$ cat src/rtl/fifo_wr_arbiter_if.sv
// Producer handshake and shared-FIFO write port bundle for fifo_wr_arbiter.
// Producer i's data word sits at bits [i*FIFO_W +: FIFO_W] of req_data.
interface fifo_wr_arbiter_if #(
  parameter int NUM_REQ = 4,
  parameter int FIFO_W  = 32
) ();
  logic [NUM_REQ-1:0]             req_valid;
  logic [NUM_REQ-1:0][FIFO_W-1:0] req_data;
  logic [NUM_REQ-1:0]             req_ready;
  logic                           fifo_full;
  logic                           fifo_write_en;
  logic [FIFO_W-1:0]              fifo_data_in;

  modport master (
    input  req_valid, req_data, fifo_full,
    output req_ready, fifo_write_en, fifo_data_in
  );

  modport slave (
    output req_valid, req_data, fifo_full,
    input  req_ready, fifo_write_en, fifo_data_in
  );
endinterface

$ cat src/rtl/fifo_wr_arbiter.sv
// Round-robin N-to-1 write arbiter: grants one producer at a time a burst of up
// to MAX_BURST beats into a shared FIFO, with a zero-latency data path.
module fifo_wr_arbiter #(
  parameter  int NUM_REQ   = 4,
  parameter  int FIFO_W    = 32,
  parameter  int MAX_BURST = 4,
  localparam int GW        = (NUM_REQ > 1) ? $clog2(NUM_REQ) : 1,
  localparam int BW        = $clog2(MAX_BURST + 1)
) (
  input  logic              clk,
  input  logic              reset,
  fifo_wr_arbiter_if.master bus,
  output logic [GW-1:0]     grant_id,
  output logic              busy,
  output logic [15:0]       write_count
);

  typedef enum logic {IDLE, BURST} state_t;

  state_t            state, state_nxt;
  logic [GW-1:0]     last_grant;
  logic [BW-1:0]     beat_cnt;
  logic [FIFO_W-1:0] data_q;
  logic [GW-1:0]     pick, cand;
  logic              pick_ok;
  logic              own_vld, beat, last_beat, burst_end;
  int                idx;

  // Scan downward so the nearest valid requester after last_grant wins.
  always_comb begin
    pick    = '0;
    pick_ok = 1'b0;
    cand    = '0;
    idx     = 0;
    for (int k = NUM_REQ; k >= 1; k--) begin
      idx  = (int'(last_grant) + k) % NUM_REQ;
      cand = GW'(idx);
      if (bus.req_valid[cand]) begin
        pick    = cand;
        pick_ok = 1'b1;
      end
    end
  end

  assign own_vld   = bus.req_valid[grant_id];
  assign beat      = (state == BURST) && own_vld && !bus.fifo_full;
  assign last_beat = beat && (beat_cnt == BW'(MAX_BURST - 1));
  assign burst_end = (state == BURST) && (last_beat || !own_vld);

  always_ff @(posedge clk or posedge reset) begin
    if (reset) state <= IDLE;
    else       state <= state_nxt;
  end

  always_comb begin
    state_nxt = state;
    case (state)
      IDLE:  if (pick_ok && !bus.fifo_full) state_nxt = BURST;
      BURST: if (burst_end)                 state_nxt = IDLE;
    endcase
  end

  always_comb begin
    busy              = (state == BURST);
    bus.fifo_write_en = beat;
    bus.fifo_data_in  = beat ? bus.req_data[grant_id] : data_q;
  end

  for (genvar i = 0; i < NUM_REQ; i++) begin : g_rdy
    assign bus.req_ready[i] = busy && (grant_id == GW'(i)) && !bus.fifo_full;
  end

  // last_grant resets to the top port so producer 0 wins the first arbitration.
  always_ff @(posedge clk or posedge reset) begin
    if (reset) begin
      last_grant  <= GW'(NUM_REQ - 1);
      grant_id    <= '0;
      beat_cnt    <= '0;
      write_count <= '0;
      data_q      <= '0;
    end else begin
      if (state == IDLE && state_nxt == BURST) begin
        grant_id <= pick;
        beat_cnt <= '0;
      end
      if (beat) begin
        beat_cnt    <= beat_cnt + 1'b1;
        write_count <= write_count + 16'd1;
        data_q      <= bus.req_data[grant_id];
      end
      if (burst_end) last_grant <= grant_id;
    end
  end

endmodule

$ cat src/flat_wrapper.sv
// flat-port wrapper written by rule: the top's interface ports become plain ports
module fifo_wr_arbiter_flat 
#(
  parameter  int NUM_REQ   = 4,
  parameter  int FIFO_W    = 32,
  parameter  int MAX_BURST = 4,
  localparam int GW        = (NUM_REQ > 1) ? $clog2(NUM_REQ) : 1,
  localparam int BW        = $clog2(MAX_BURST + 1)
)
  (clk, reset, grant_id, busy, write_count, bus_req_valid, bus_req_data, bus_fifo_full, bus_req_ready, bus_fifo_write_en, bus_fifo_data_in);
  fifo_wr_arbiter_if #(.NUM_REQ(NUM_REQ), .FIFO_W(FIFO_W)) bus_i ();
  input  logic clk;
  input  logic reset;
  output logic [GW-1:0] grant_id;
  output logic busy;
  output logic [15:0] write_count;
  input wire logic [$bits(bus_i.req_valid)-1:0] bus_req_valid;
  input wire logic [$bits(bus_i.req_data)-1:0] bus_req_data;
  input wire logic [$bits(bus_i.fifo_full)-1:0] bus_fifo_full;
  output wire logic [$bits(bus_i.req_ready)-1:0] bus_req_ready;
  output wire logic [$bits(bus_i.fifo_write_en)-1:0] bus_fifo_write_en;
  output wire logic [$bits(bus_i.fifo_data_in)-1:0] bus_fifo_data_in;
  assign bus_i.req_valid = bus_req_valid;
  assign bus_i.req_data = bus_req_data;
  assign bus_i.fifo_full = bus_fifo_full;
  assign bus_req_ready = bus_i.req_ready;
  assign bus_fifo_write_en = bus_i.fifo_write_en;
  assign bus_fifo_data_in = bus_i.fifo_data_in;
  fifo_wr_arbiter #(.NUM_REQ(NUM_REQ), .FIFO_W(FIFO_W), .MAX_BURST(MAX_BURST)) u_core (.clk(clk), .reset(reset), .bus(bus_i), .grant_id(grant_id), .busy(busy), .write_count(write_count));
endmodule
$ cat config.mk
export PLATFORM = ihp-sg13g2
export DESIGN_NAME = fifo_wr_arbiter_flat
export DESIGN_NICKNAME = d
export VERILOG_FILES = /design/src/rtl/fifo_wr_arbiter_if.sv /design/src/rtl/fifo_wr_arbiter.sv /design/src/flat_wrapper.sv
export SDC_FILE = /design/constraint.sdc
export NUM_CORES = 1
export LEC_CHECK = 0
export CAP_MARGIN = 25
export CORE_MARGIN = 25
export CORE_UTILIZATION = 50
export CTS_CLUSTER_SIZE = 7
export DETAILED_ROUTE_END_ITERATION = 7
export DONT_BUFFER_PORTS = 1
export PLACE_DENSITY = 0.63
export SYNTH_ARGS = -nofsm -noshare
export SYNTH_HDL_FRONTEND = slang
export SYNTH_SLANG_ARGS = --single-unit
export TNS_END_PERCENT = 30
$ cat constraint.sdc
create_clock -name clk -period 1.9 [get_ports clk]
set_clock_uncertainty 0.1 [all_clocks]
set_input_delay 0.38 -clock clk [delete_from_list [all_inputs] [get_ports clk]]
set_output_delay 0.38 -clock clk [all_outputs]
set_load 0.01 [all_outputs]
$ cat ihp-sg13g2_excerpts/config.mk
# Excerpt of ihp-sg13g2/config.mk
# The design's config.mk overrides what is set with ?=.
export DONT_USE_CELLS += \
sg13g2_lgcp_1 \
sg13g2_sighold \
sg13g2_slgcp_1 \
sg13g2_dfrbp_2
export IO_PLACER_V ?= Metal2
export IO_PLACER_H ?= Metal3
export MIN_ROUTING_LAYER    ?= Metal2
export MAX_ROUTING_LAYER    ?= Metal5
$ cat ihp-sg13g2_excerpts/tech.lef
# Excerpt of ihp-sg13g2/lef/sg13g2_tech.lef
LAYER Metal1
  TYPE ROUTING ;
  DIRECTION HORIZONTAL ;
  PITCH 0.42 ;
  WIDTH 0.16 ;
END Metal1
LAYER Metal2
  TYPE ROUTING ;
  DIRECTION VERTICAL ;
  PITCH 0.48 ;
  WIDTH 0.20 ;
END Metal2
LAYER Metal3
  TYPE ROUTING ;
  DIRECTION HORIZONTAL ;
  PITCH 0.42 ;
  WIDTH 0.20 ;
END Metal3
LAYER Metal4
  TYPE ROUTING ;
  DIRECTION VERTICAL ;
  PITCH 0.48 ;
  WIDTH 0.20 ;
END Metal4
LAYER Metal5
  TYPE ROUTING ;
  DIRECTION HORIZONTAL ;
  PITCH 0.42 ;
  WIDTH 0.20 ;
END Metal5
# Excerpt of ihp-sg13g2/lef/sg13g2_stdcell.lef
SITE CoreSite
  CLASS CORE ;
  SIZE 0.48 BY 3.78 ;
END CoreSite
$ cat ihp-sg13g2_excerpts/setRC.tcl
# Excerpt of ihp-sg13g2/setRC.tcl
# Resistance in kohm and capacitance in pF, per um of wire. Final timing uses extracted values instead.
set_layer_rc -layer Metal2 -resistance 2.53519E-03 -capacitance 1.69121E-04
set_layer_rc -layer Metal3 -resistance 1.54329E-03 -capacitance 1.82832E-04
set_layer_rc -layer Metal4 -resistance 6.31424E-04 -capacitance 1.66454E-04
set_layer_rc -layer Metal5 -resistance 6.84051E-04 -capacitance 8.57431E-05
set_wire_rc -signal -resistance 2.07259E-03 -capacitance 1.73072E-04
set_wire_rc -clock -resistance 2.48603E-03 -capacitance 1.44812E-04
$ cat ihp-sg13g2_excerpts/cells.lib
/* Excerpt of the cell library that the flow read, with its values unchanged. It holds, for a
   selection of cell families, the type with the most total area after synthesis (run 1). It also
   covers part of the worst setup path after synthesis (run 1). Delay tables are given for some arcs
   of that path, cut to the rows and columns near its slews and loads. Of an arc's conditions, only
   those that set its delay on the path are kept. Further tables are examples, with their first few
   index points only. Other cells, attributes and tables are omitted. */
/* ihp-sg13g2/lib/sg13g2_stdcell_typ_1p20V_25C.lib */
library (sg13g2_stdcell_typ_1p20V_25C) {
  delay_model : table_lookup;
  capacitive_load_unit (1,pf);
  leakage_power_unit : "1pW";
  time_unit : "1ns";
  voltage_unit : "1V";
  nom_temperature : 25;
  nom_voltage : 1.2;
  operating_conditions (sg13g2_stdcell_typ_1p20V_25C) {
    process : 1;
    temperature : 25;
    voltage : 1.2;
  }
  power_lut_template (POWER_7x7ds1) {
    variable_1 : input_transition_time;
    variable_2 : total_output_net_capacitance;
  }
  lu_table_template (TIMING_DELAY_7x7ds1) {
    variable_1 : input_net_transition;
    variable_2 : total_output_net_capacitance;
  }
  power_lut_template (passive_POWER_7x1ds1) {
    variable_1 : input_transition_time;
  }
  cell (sg13g2_buf_2) {
    area : 9.072;
    pin (X) {
      direction : "output";
      function : "A";
      timing () {
        related_pin : "A";
        timing_sense : positive_unate;
        timing_type : combinational;
        cell_rise (TIMING_DELAY_7x7ds1) {
          index_1 ("0.0186, 0.0966, 0.174");
          index_2 ("0.0468, 0.078");
          values ( \
            "0.126202, 0.169967", \
            "0.164723, 0.20844", \
            "0.190429, 0.234213" \
          );
        }
      }
    }
    pin (A) {
      direction : "input";
      capacitance : 0.00261926;
    }
  }
  cell (sg13g2_dfrbpq_1) {
    area : 48.9888;
    cell_leakage_power : 510.516;
    pin (Q) {
      direction : "output";
      function : "IQ";
    }
    pin (CLK) {
      direction : "input";
      capacitance : 0.00276968;
      internal_power () {
        rise_power (passive_POWER_7x1ds1) {
          index_1 ("0.0186, 0.0966, 0.174");
          values ( \
            "0.0110468, 0.0106605, 0.0106869" \
          );
        }
      }
    }
    pin (D) {
      direction : "input";
      capacitance : 0.00141962;
    }
    pin (RESET_B) {
      direction : "input";
      capacitance : 0.00508666;
    }
    ff (IQ,IQN) {
      clear : "RESET_B'";
      clocked_on : "CLK";
      next_state : "D";
    }
  }
  cell (sg13g2_inv_2) {
    area : 7.2576;
    pin (Y) {
      direction : "output";
      function : "!(A)";
      timing () {
        related_pin : "A";
        timing_sense : negative_unate;
        timing_type : combinational;
        cell_rise (TIMING_DELAY_7x7ds1) {
          index_1 ("0.0186, 0.0966, 0.174");
          index_2 ("0.001, 0.0468, 0.078");
          values ( \
            "0.0178818, 0.0843021, 0.127549", \
            "0.0336635, 0.126716, 0.171697", \
            "0.0413265, 0.160105, 0.210484" \
          );
        }
      }
    }
    pin (A) {
      direction : "input";
      capacitance : 0.00567488;
    }
  }
  cell (sg13g2_mux2_1) {
    area : 18.144;
    pin (X) {
      direction : "output";
      function : "(!S*A0)+(S*A1)";
      timing () {
        related_pin : "S";
        timing_sense : negative_unate;
        timing_type : combinational;
        when : "(A0 * !A1)";
        cell_fall (TIMING_DELAY_7x7ds1) {
          index_1 ("0.0966, 0.174, 0.3294");
          index_2 ("0.001, 0.0234");
          values ( \
            "0.171992, 0.237997", \
            "0.193266, 0.259153", \
            "0.223782, 0.289763" \
          );
        }
      }
    }
    pin (A0) {
      direction : "input";
      capacitance : 0.00278055;
    }
    pin (A1) {
      direction : "input";
      capacitance : 0.00288461;
    }
    pin (S) {
      direction : "input";
      capacitance : 0.00505031;
    }
  }
  cell (sg13g2_mux4_1) {
    area : 38.1024;
    cell_leakage_power : 464.975;
    pin (X) {
      direction : "output";
      function : "(A0*(!S0*!S1))+(A1*(S0*!S1))+(A2*(!S0*S1))+(A3*(S0*S1))";
      timing () {
        related_pin : "A2";
        timing_sense : positive_unate;
        timing_type : combinational;
        cell_rise (TIMING_DELAY_7x7ds1) {
          index_1 ("0.0186, 0.0966, 0.174");
          index_2 ("0.001, 0.0234");
          values ( \
            "0.14247, 0.223085", \
            "0.176387, 0.257096", \
            "0.204682, 0.286403" \
          );
        }
      }
      internal_power () {
        related_pin : "S1";
        rise_power (POWER_7x7ds1) {
          index_1 ("0.0186, 0.0966");
          index_2 ("0.001, 0.0234");
          values ( \
            "0.00743647, 0.00773567", \
            "0.00772987, 0.00809227" \
          );
        }
      }
    }
    pin (A0) {
      direction : "input";
      capacitance : 0.0027824;
    }
    pin (A1) {
      direction : "input";
      capacitance : 0.00275974;
    }
    pin (A2) {
      direction : "input";
      capacitance : 0.00278105;
    }
    pin (A3) {
      direction : "input";
      capacitance : 0.00284281;
    }
    pin (S0) {
      direction : "input";
      capacitance : 0.00824878;
    }
    pin (S1) {
      direction : "input";
      capacitance : 0.00501805;
    }
  }
  cell (sg13g2_nand2_1) {
    area : 7.2576;
    cell_leakage_power : 81.2456;
    pin (Y) {
      direction : "output";
      function : "!(A*B)";
    }
    pin (A) {
      direction : "input";
      capacitance : 0.00288593;
    }
    pin (B) {
      direction : "input";
      capacitance : 0.00297812;
    }
  }
  cell (sg13g2_nand2_2) {
    area : 10.8864;
    pin (Y) {
      direction : "output";
      function : "!(A*B)";
      timing () {
        related_pin : "A";
        timing_sense : negative_unate;
        timing_type : combinational;
        cell_fall (TIMING_DELAY_7x7ds1) {
          index_1 ("0.0186, 0.0966");
          index_2 ("0.001, 0.0468");
          values ( \
            "0.027759, 0.128487", \
            "0.0486642, 0.169885" \
          );
        }
      }
    }
    pin (A) {
      direction : "input";
      capacitance : 0.00559162;
    }
    pin (B) {
      direction : "input";
      capacitance : 0.00571313;
    }
  }
  cell (sg13g2_xnor2_1) {
    area : 14.5152;
    cell_leakage_power : 194.767;
    pin (Y) {
      direction : "output";
      function : "!(A^B)";
    }
    pin (A) {
      direction : "input";
      capacitance : 0.00562179;
    }
    pin (B) {
      direction : "input";
      capacitance : 0.00508831;
    }
  }
}
======== Use of the excerpt's cells after synthesis (run 1) ========
instances and area
  library cell      count  area (µm²)
  dfrbpq_1          56     2,743.4
  mux4_1            33     1,257.4
  mux2_1            39     707.6
  xnor2_1           12     174.2
  nand2_1           8      58.1
  buf_2             5      45.4
  nand2_2           1      10.9
  inv_2             1      7.3
  other types (21)  65     656.7
  total             220    5,660.9

======== Worst setup path after synthesis (run 1), arc by arc ========
No wires, ideal clock.
start of the path
  path kind ............................... input to output
  input arrival ........................... 0.3800 ns
arcs
  library cell  arc    edges       input transition (ns)  fanout  output load (pF)  arc delay (ns)
  mux4_1        A2->X  rise->rise  0.0000                 4       0.0150            0.1848
  nand2_2       A->Y   rise->fall  0.0809                 5       0.0197            0.0924
  inv_2         A->Y   fall->rise  0.0816                 4       0.0167            0.0608
  buf_2         A->X   rise->rise  0.0515                 10      0.0559            0.1552
  mux2_1        S->X   rise->fall  0.1226                 2       0.0114            0.2098
end of the path
  data arrival time ....................... 1.0829 ns
  required time ........................... 1.4200 ns
  path slack .............................. 0.3371 ns

==> impl_metrics.ini, run 1 <==
[detailed_routing]
vias = 1981
wl_mm = 14.0
drc = 0
drt_iter0_markers = 139
wl_metal4_um = 379
viasPerCell = 8.02
routedWlPerCell_um = 56.7
dr.max_layer_used = Metal5
dr.pass1.iters = 4
wl_metal2_mm = 7.13
ant_nets = 0
metal3WireLength_mm = 6.50

[floorplanning]
dieHeight_um = 156
tap_cells = 0
die_area_sq_um = 24500
ios = 191
rows = 27
die_w_um = 156
start_util = 0.525
core_sq_um = 10800

[sta]
slew_headroom = 0.819
finalHoldViolations = 0
whs_ps = 224
fin_crit_sh = 0.943
setup_tns_ps = 0
drv_fanout = 0
setup_viol = 0
rsz0062_at_grt = no
worstMarginPinSlew_ps = 454
post-route-min-period_ps = 1790
setup_ws_ps = 108
fmax_mhz = 558
drv_slew = 0

[yosys]
ys_top_cells_by_area = dfrbpq_1 48%, mux4_1 22%, mux2_1 13%
synth_top_cells_by_count = 56 x dfrbpq_1, 39 x mux2_1, 33 x mux4_1
syn_area_per_cell_sq_um = 25.7
ys_ff_latch = 56
yosysTopAreaCell = dfrbpq_1
postSynthCellCount = 220
synth_top_area_share = 0.485
yosysSeqAreaShare = 0.485
yosysMostFrequentCell = dfrbpq_1
yosys_warnings = 1
synth_nets = 355
yosysUniqueCellTypes = 29
netlist_area_sq_um = 5660
yosys_most_used_dff = dfrbpq_1

[critical_path]
cp_top_family = buffers and inverters
cp.required_ps = 1420
reg2reg_from = u_core.write_count[0]$_DFFE_PP0P_
rr_endpoint = u_core.write_count[12]$_DFFE_PP0P_
start_kind = flip-flop
worstSetupEndpointType = output port
max_stage_delay_ps = 230
cp.arrival_ps = 1310
worst_path_max_delay_cell = dfrbpq_2
worstRegToRegCells = 5
crit_start = u_core.grant_id[1]$_DFFE_PP0P_
path_cells = buf_8 > buf_8 > buf_8 > buf_8 > mux4_1 > mux2_1
rrSetupSlack_ps = 410
worstSetupPathType = reg2out
path_max_fanout = 8
path_buf_inv = 4
crit_top_cell = buf_8

[layout]
seq_area_sq_um = 2750
drive_above_1_share = 0.117
finalInstanceArea_sq_um = 6000
num_antenna_cells = 0
multi_input_area_sq_um = 2690
fillCellCount = 543
final_cells = 247
syn_to_final_growth_pct = 6.03
fin_nets = 384

[power_and_ir_drop]
power_density_nw_per_um2 = 791
leakage_nw = 338
vdd_ir_drop_max_mv = 4.33

[min_path]
min_path_type = reg2reg
hold-path-endpoint = u_core.write_count[15]$_DFFE_PP0P_
worstHoldPathCells = 1
min_from = u_core.write_count[15]$_DFFE_PP0P_

[placement]
dp_cells = 235
gp_congestion = 0.676
io_buffers = 0
dpl_cell_area_sq_um = 5800
dpl_worst_slack_ps = 59.7
place_hpwl_mm = 12.3

[clock_tree]
clock-root-buffer = buf_4
numCtsBuffers = 9
clock_sinks = 56
cts_tree = built
htreeDepth = 3
clock_latency_ps = 230
hold_buffers = 0
path_clk_slew_ps = 50
cts_buffer_depth = 2

[global_routing]
grt_overflow = 0
grt_max_degree = 9
grt_pass1_vias = 2166
grt_pass1_wl_mm = 19.3
antenna_found_initial = 0
track_usage = 0.0765

[job]
cap_violations = 0

[status]
status = completed
==> state kept, by name (all words and copies together) (netlist names) <==
register            count
u_core.grant_id         2
u_core.busy             1
u_core.last_grant       2
u_core.write_count     16
u_core.beat_cnt         3
u_core.data_q          32
==> routing by layer <==
| layer | global-route usage | vias up |
|---|---|---|
| Metal5 | 0 | - |
| Metal4 | 0 | 3 |
| Metal3 | 0.125 | 67 |
| Metal2 | 0.188 | 940 |
| Metal1 | - | 971 |
==> logic make-up (layout without fill, tap and decap cells) <==
| logic type | count (synthesis) | in the layout | synth area share |
|---|---|---|---|
| buffers and inverters | 24 | 51 | 0.0413 |
| and+or+nand+nor | 44 | 44 | 0.0708 |
| xor gates and xnor gates | 16 | 16 | 0.0410 |
| DFF | 56 | 56 | 0.485 |
| muxes | 72 | 72 | 0.347 |
| AOI/OAI and AO/OA | 8 | 8 | 0.0151 |
==> power by group <==
| group | switching [W] | internal, W | total (W) |
|---|---|---|---|
| logic | 0.000804 | 0.00114 | 0.00195 |
| registers | 0.000178 | 0.00222 | 0.00240 |
| clock network | 0.000231 | 0.000175 | 0.000406 |
| total | 0.00121 | 0.00354 | 0.00475 |
==> placed cells by master, fill, tap and decap left out, drive strengths merged <==
cell    synthesis  routed
dfrbpq         56      56
buf            13      40
mux2           39      39
mux4           33      33
xnor2          12      12
inv            11      11
nand2           9       9
nor2            8       8
nor3            6       6
nand3           5       5
xor2            4       4
o21ai           4       4
nand4           3       3
nor4            3       3
nor2b           2       2
and4            2       2
or2             2       2
nand3b          2       2
a22oi           2       2
a221oi          1       1
nand2b          1       1
a21o            1       1
and2            1       1
==> worst max-delay path by stage <==
stage	end	slack, ps	cells after the start
global placement	bus_fifo_data_in[3]	130	5
global route	bus_fifo_data_in[9]	0.8	6
floorplan	u_core.beat_cnt[0]$_DFFE_PP0P_	230	1
CTS	bus_fifo_data_in[12]	30	6
finish	bus_fifo_data_in[10]	110	6
detailed placement	bus_fifo_data_in[9]	60	5
==> what timing repair did <==
action,CTS,global route
resized for setup,7,5
cloned,0,0
setup buffers,0,3
endpoints found under the setup margin,10,21
==> per-stage QoR <==
step / util / total power (W)
after floorplan: - / 0.00393
after global placement: 0.539 / 0.00428
after detailed placement: 0.539 / 0.00434
after CTS: 0.553 / 0.00477
after global routing: 0.557 / 0.00499
final: 0.557 / 0.00475
==> layout make-up <==
class / count / share of cell area
Clock buffer: 9 / 0.0218
Sequential cell: 56 / 0.458
Inverter: 11 / 0.0109
Multi-Input combinational cell: 140 / 0.448
Timing Repair Buffer: 31 / 0.0620
No activity file was read; power rests on OpenSTA's default activity.
==> inputs of run 2 (changes only) <==
--- a/config.mk
+++ b/config.mk
@@ -5,6 +5,7 @@
 export SDC_FILE = /design/constraint.sdc
 export NUM_CORES = 1
 export LEC_CHECK = 0
+export ABC_AREA = 1
 export CAP_MARGIN = 25
 export CORE_MARGIN = 25
 export CORE_UTILIZATION = 50
==> impl_metrics.ini, run 2 <==
[detailed_routing]
drt_iter0_markers = 159
viasPerCell = 6.98
routedWlPerCell_um = 39.8
wl_mm = 15.0
wl_metal2_mm = 7.69
drc = 0
vias = 2626
metal3WireLength_mm = 7.07
dr.max_layer_used = Metal4
ant_nets = 0
dr.pass1.iters = 4
wl_metal4_um = 192

[sta]
rsz0062_at_grt = yes
fin_crit_sh = 0.934
post-route-min-period_ps = 1780
worstMarginPinSlew_ps = 242
setup_tns_ps = 0
drv_slew = 0
finalHoldViolations = 0
setup_viol = 0
fmax_mhz = 563
drv_fanout = 0
slew_headroom = 0.904

[floorplanning]
tap_cells = 0
die_area_sq_um = 23900
start_util = 0.515
die_w_um = 155
ios = 191
rows = 27
dieHeight_um = 155
core_sq_um = 10600

[min_path]
min_path_type = reg2reg

[job]
cap_violations = 0

[critical_path]
worstSetupEndpointType = output port
path_cells = buf_8 > nand3_1 > nand2_1 > nor2_2 > nor2_2 > inv_4 > buf_4 > buf_4 > a21oi_1 > a21o_1
cp_top_family = buffers and inverters
max_stage_delay_ps = 250
start_kind = flip-flop
worstSetupPathType = reg2out
cp.arrival_ps = 1300
path_buf_inv = 4
cp.required_ps = 1420
path_max_fanout = 8
rrSetupSlack_ps = 340
worst_path_max_delay_cell = dfrbpq_2

[layout]
drive_above_1_share = 0.144
fin_nets = 513
final_common_cell = a22oi_1
syn_to_final_growth_pct = 9.31
largest_reg_flops = 32
num_antenna_cells = 0
top_register = u_core.data_q
largest_registers = u_core.data_q (32), u_core.write_count (16), u_core.beat_cnt (3)
layout_common_cells = 64 x a22oi_1, 53 x dfrbpq_1, 35 x nand2_1
finalInstanceArea_sq_um = 5980
fillCellCount = 604

[yosys]
synth_nets = 475
yosysTopAreaCell = dfrbpq_1
synth_top_cells_by_count = 64 x a22oi_1, 56 x dfrbpq_1, 36 x a21oi_1
yosys_warnings = 1
yosysSeqAreaShare = 0.501
netlist_area_sq_um = 5470
yosys_most_used_dff = dfrbpq_1
postSynthCellCount = 340
ys_top_cells_by_area = dfrbpq_1 50%, a22oi_1 13%, a21o_1 7.4%
synth_top_area_share = 0.501
yosysMostFrequentCell = a22oi_1
yosysUniqueCellTypes = 23
syn_area_per_cell_sq_um = 16.1
ys_ff_latch = 56

[clock_tree]
cts_tree = built
cts_buffer_depth = 2
clock-root-buffer = buf_4
hold_buffers = 0
path_clk_slew_ps = 50
clock_latency_ps = 230
htreeDepth = 3
clock_sinks = 56
numCtsBuffers = 9

[power_and_ir_drop]
vdd_ir_drop_max_mv = 7.57
leakage_nw = 317
power_density_nw_per_um2 = 712

[placement]
io_buffers = 0
place_hpwl_mm = 12.6
dpl_cell_area_sq_um = 5640
gp_congestion = 0.643

[global_routing]
track_usage = 0.0807
grt_max_degree = 9
grt_pass1_wl_mm = 20.4
antenna_found_initial = 0
grt_pass1_vias = 2544
grt_overflow = 0

[status]
status = completed
==> run 2: changes by cell type after synthesis, moves of 7 or more <==
cell / change
a21o_1: +31
a21oi_1: +36
a22oi_1: +62
buf_1: +14
inv_1: +9
mux2_1: -39
mux4_1: -33
nand2_1: +27
nor2_1: +10
nor2b_1: +7
==> run 2: cell families after synthesis <==
logic type / synth area share
AOI/OAI and AO/OA: 0.277
and+or+nand+nor: 0.126
DFF: 0.501
buffers and inverters: 0.0577
xor gates and xnor gates: 0.0371
==> run 2: final cells by class <==
cell class / count / area, sq um / share of cell area
Clock buffer: 9 / 131 / 0.0218
Inverter: 20 / 116 / 0.0194
Multi-Input combinational cell: 241 / 2460 / 0.411
Sequential cell: 56 / 2750 / 0.459
Timing Repair Buffer: 50 / 532 / 0.0888
==> run 2: per-layer routing <==
metal | track usage | up-vias
Metal2 | 0.194 | 1248
Metal5 | 0 | -
Metal3 | 0.135 | 39
Metal4 | 0 | 0
Metal1 | - | 1339
==> run 2: timing repair <==
item                                   in CTS  in global routing
pin swaps                                   1                  2
setup endpoints to repair                  29                 32
setup buffers                               3                  1
endpoints found under the hold margin       0                  0
gates resized for setup                     6                 38
==> run 2: power breakdown <==
| part | switching, W | total (W) | internal, W |
|---|---|---|---|
| sequential | 0.000145 | 0.00229 | 0.00215 |
| clock | 0.000245 | 0.000420 | 0.000175 |
| combinational | 0.000941 | 0.00155 | 0.000607 |
==> run 2: stage by stage <==
stage	setup WS, ps	hold slack, ps	util	instances	power (W)
after floorplan	231	175	-	340	0.00332
after global placement	190	192	0.530	363	0.00371
after detailed placement	163	195	0.530	363	0.00373
after CTS	8.92	209	0.546	375	0.00417
after global routing	-14.2	233	0.563	376	0.00452
final	125	210	0.563	376	0.00426
==> run 2: worst reg2reg max path: stages (launching register included) <==
cell and delay (ps):
dfrbpq_2 250, buf_8 100, nand3_1 70, nand2_1 50, nor2_2 50, nor2_2 100, buf_1 230, nand3_1 240
nor3_1 140, nor2_1 60, nor2_1 60
==> run 2: final timing paths <==
path,cells after the start,startpoint,to
max,10,u_core.grant_id[0]$_DFFE_PP0P_,bus_fifo_data_in[4]
min,2,u_core.beat_cnt[1]$_DFFE_PP0P_,u_core.beat_cnt[1]$_DFFE_PP0P_
max reg2reg,10,u_core.grant_id[0]$_DFFE_PP0P_,u_core.write_count[14]$_DFFE_PP0P_
min reg2reg,2,u_core.beat_cnt[1]$_DFFE_PP0P_,u_core.beat_cnt[1]$_DFFE_PP0P_
max in group asynchronous,3,reset,u_core.data_q[6]$_DFF_PP0_
min in group asynchronous,1,reset,u_core.data_q[16]$_DFF_PP0_
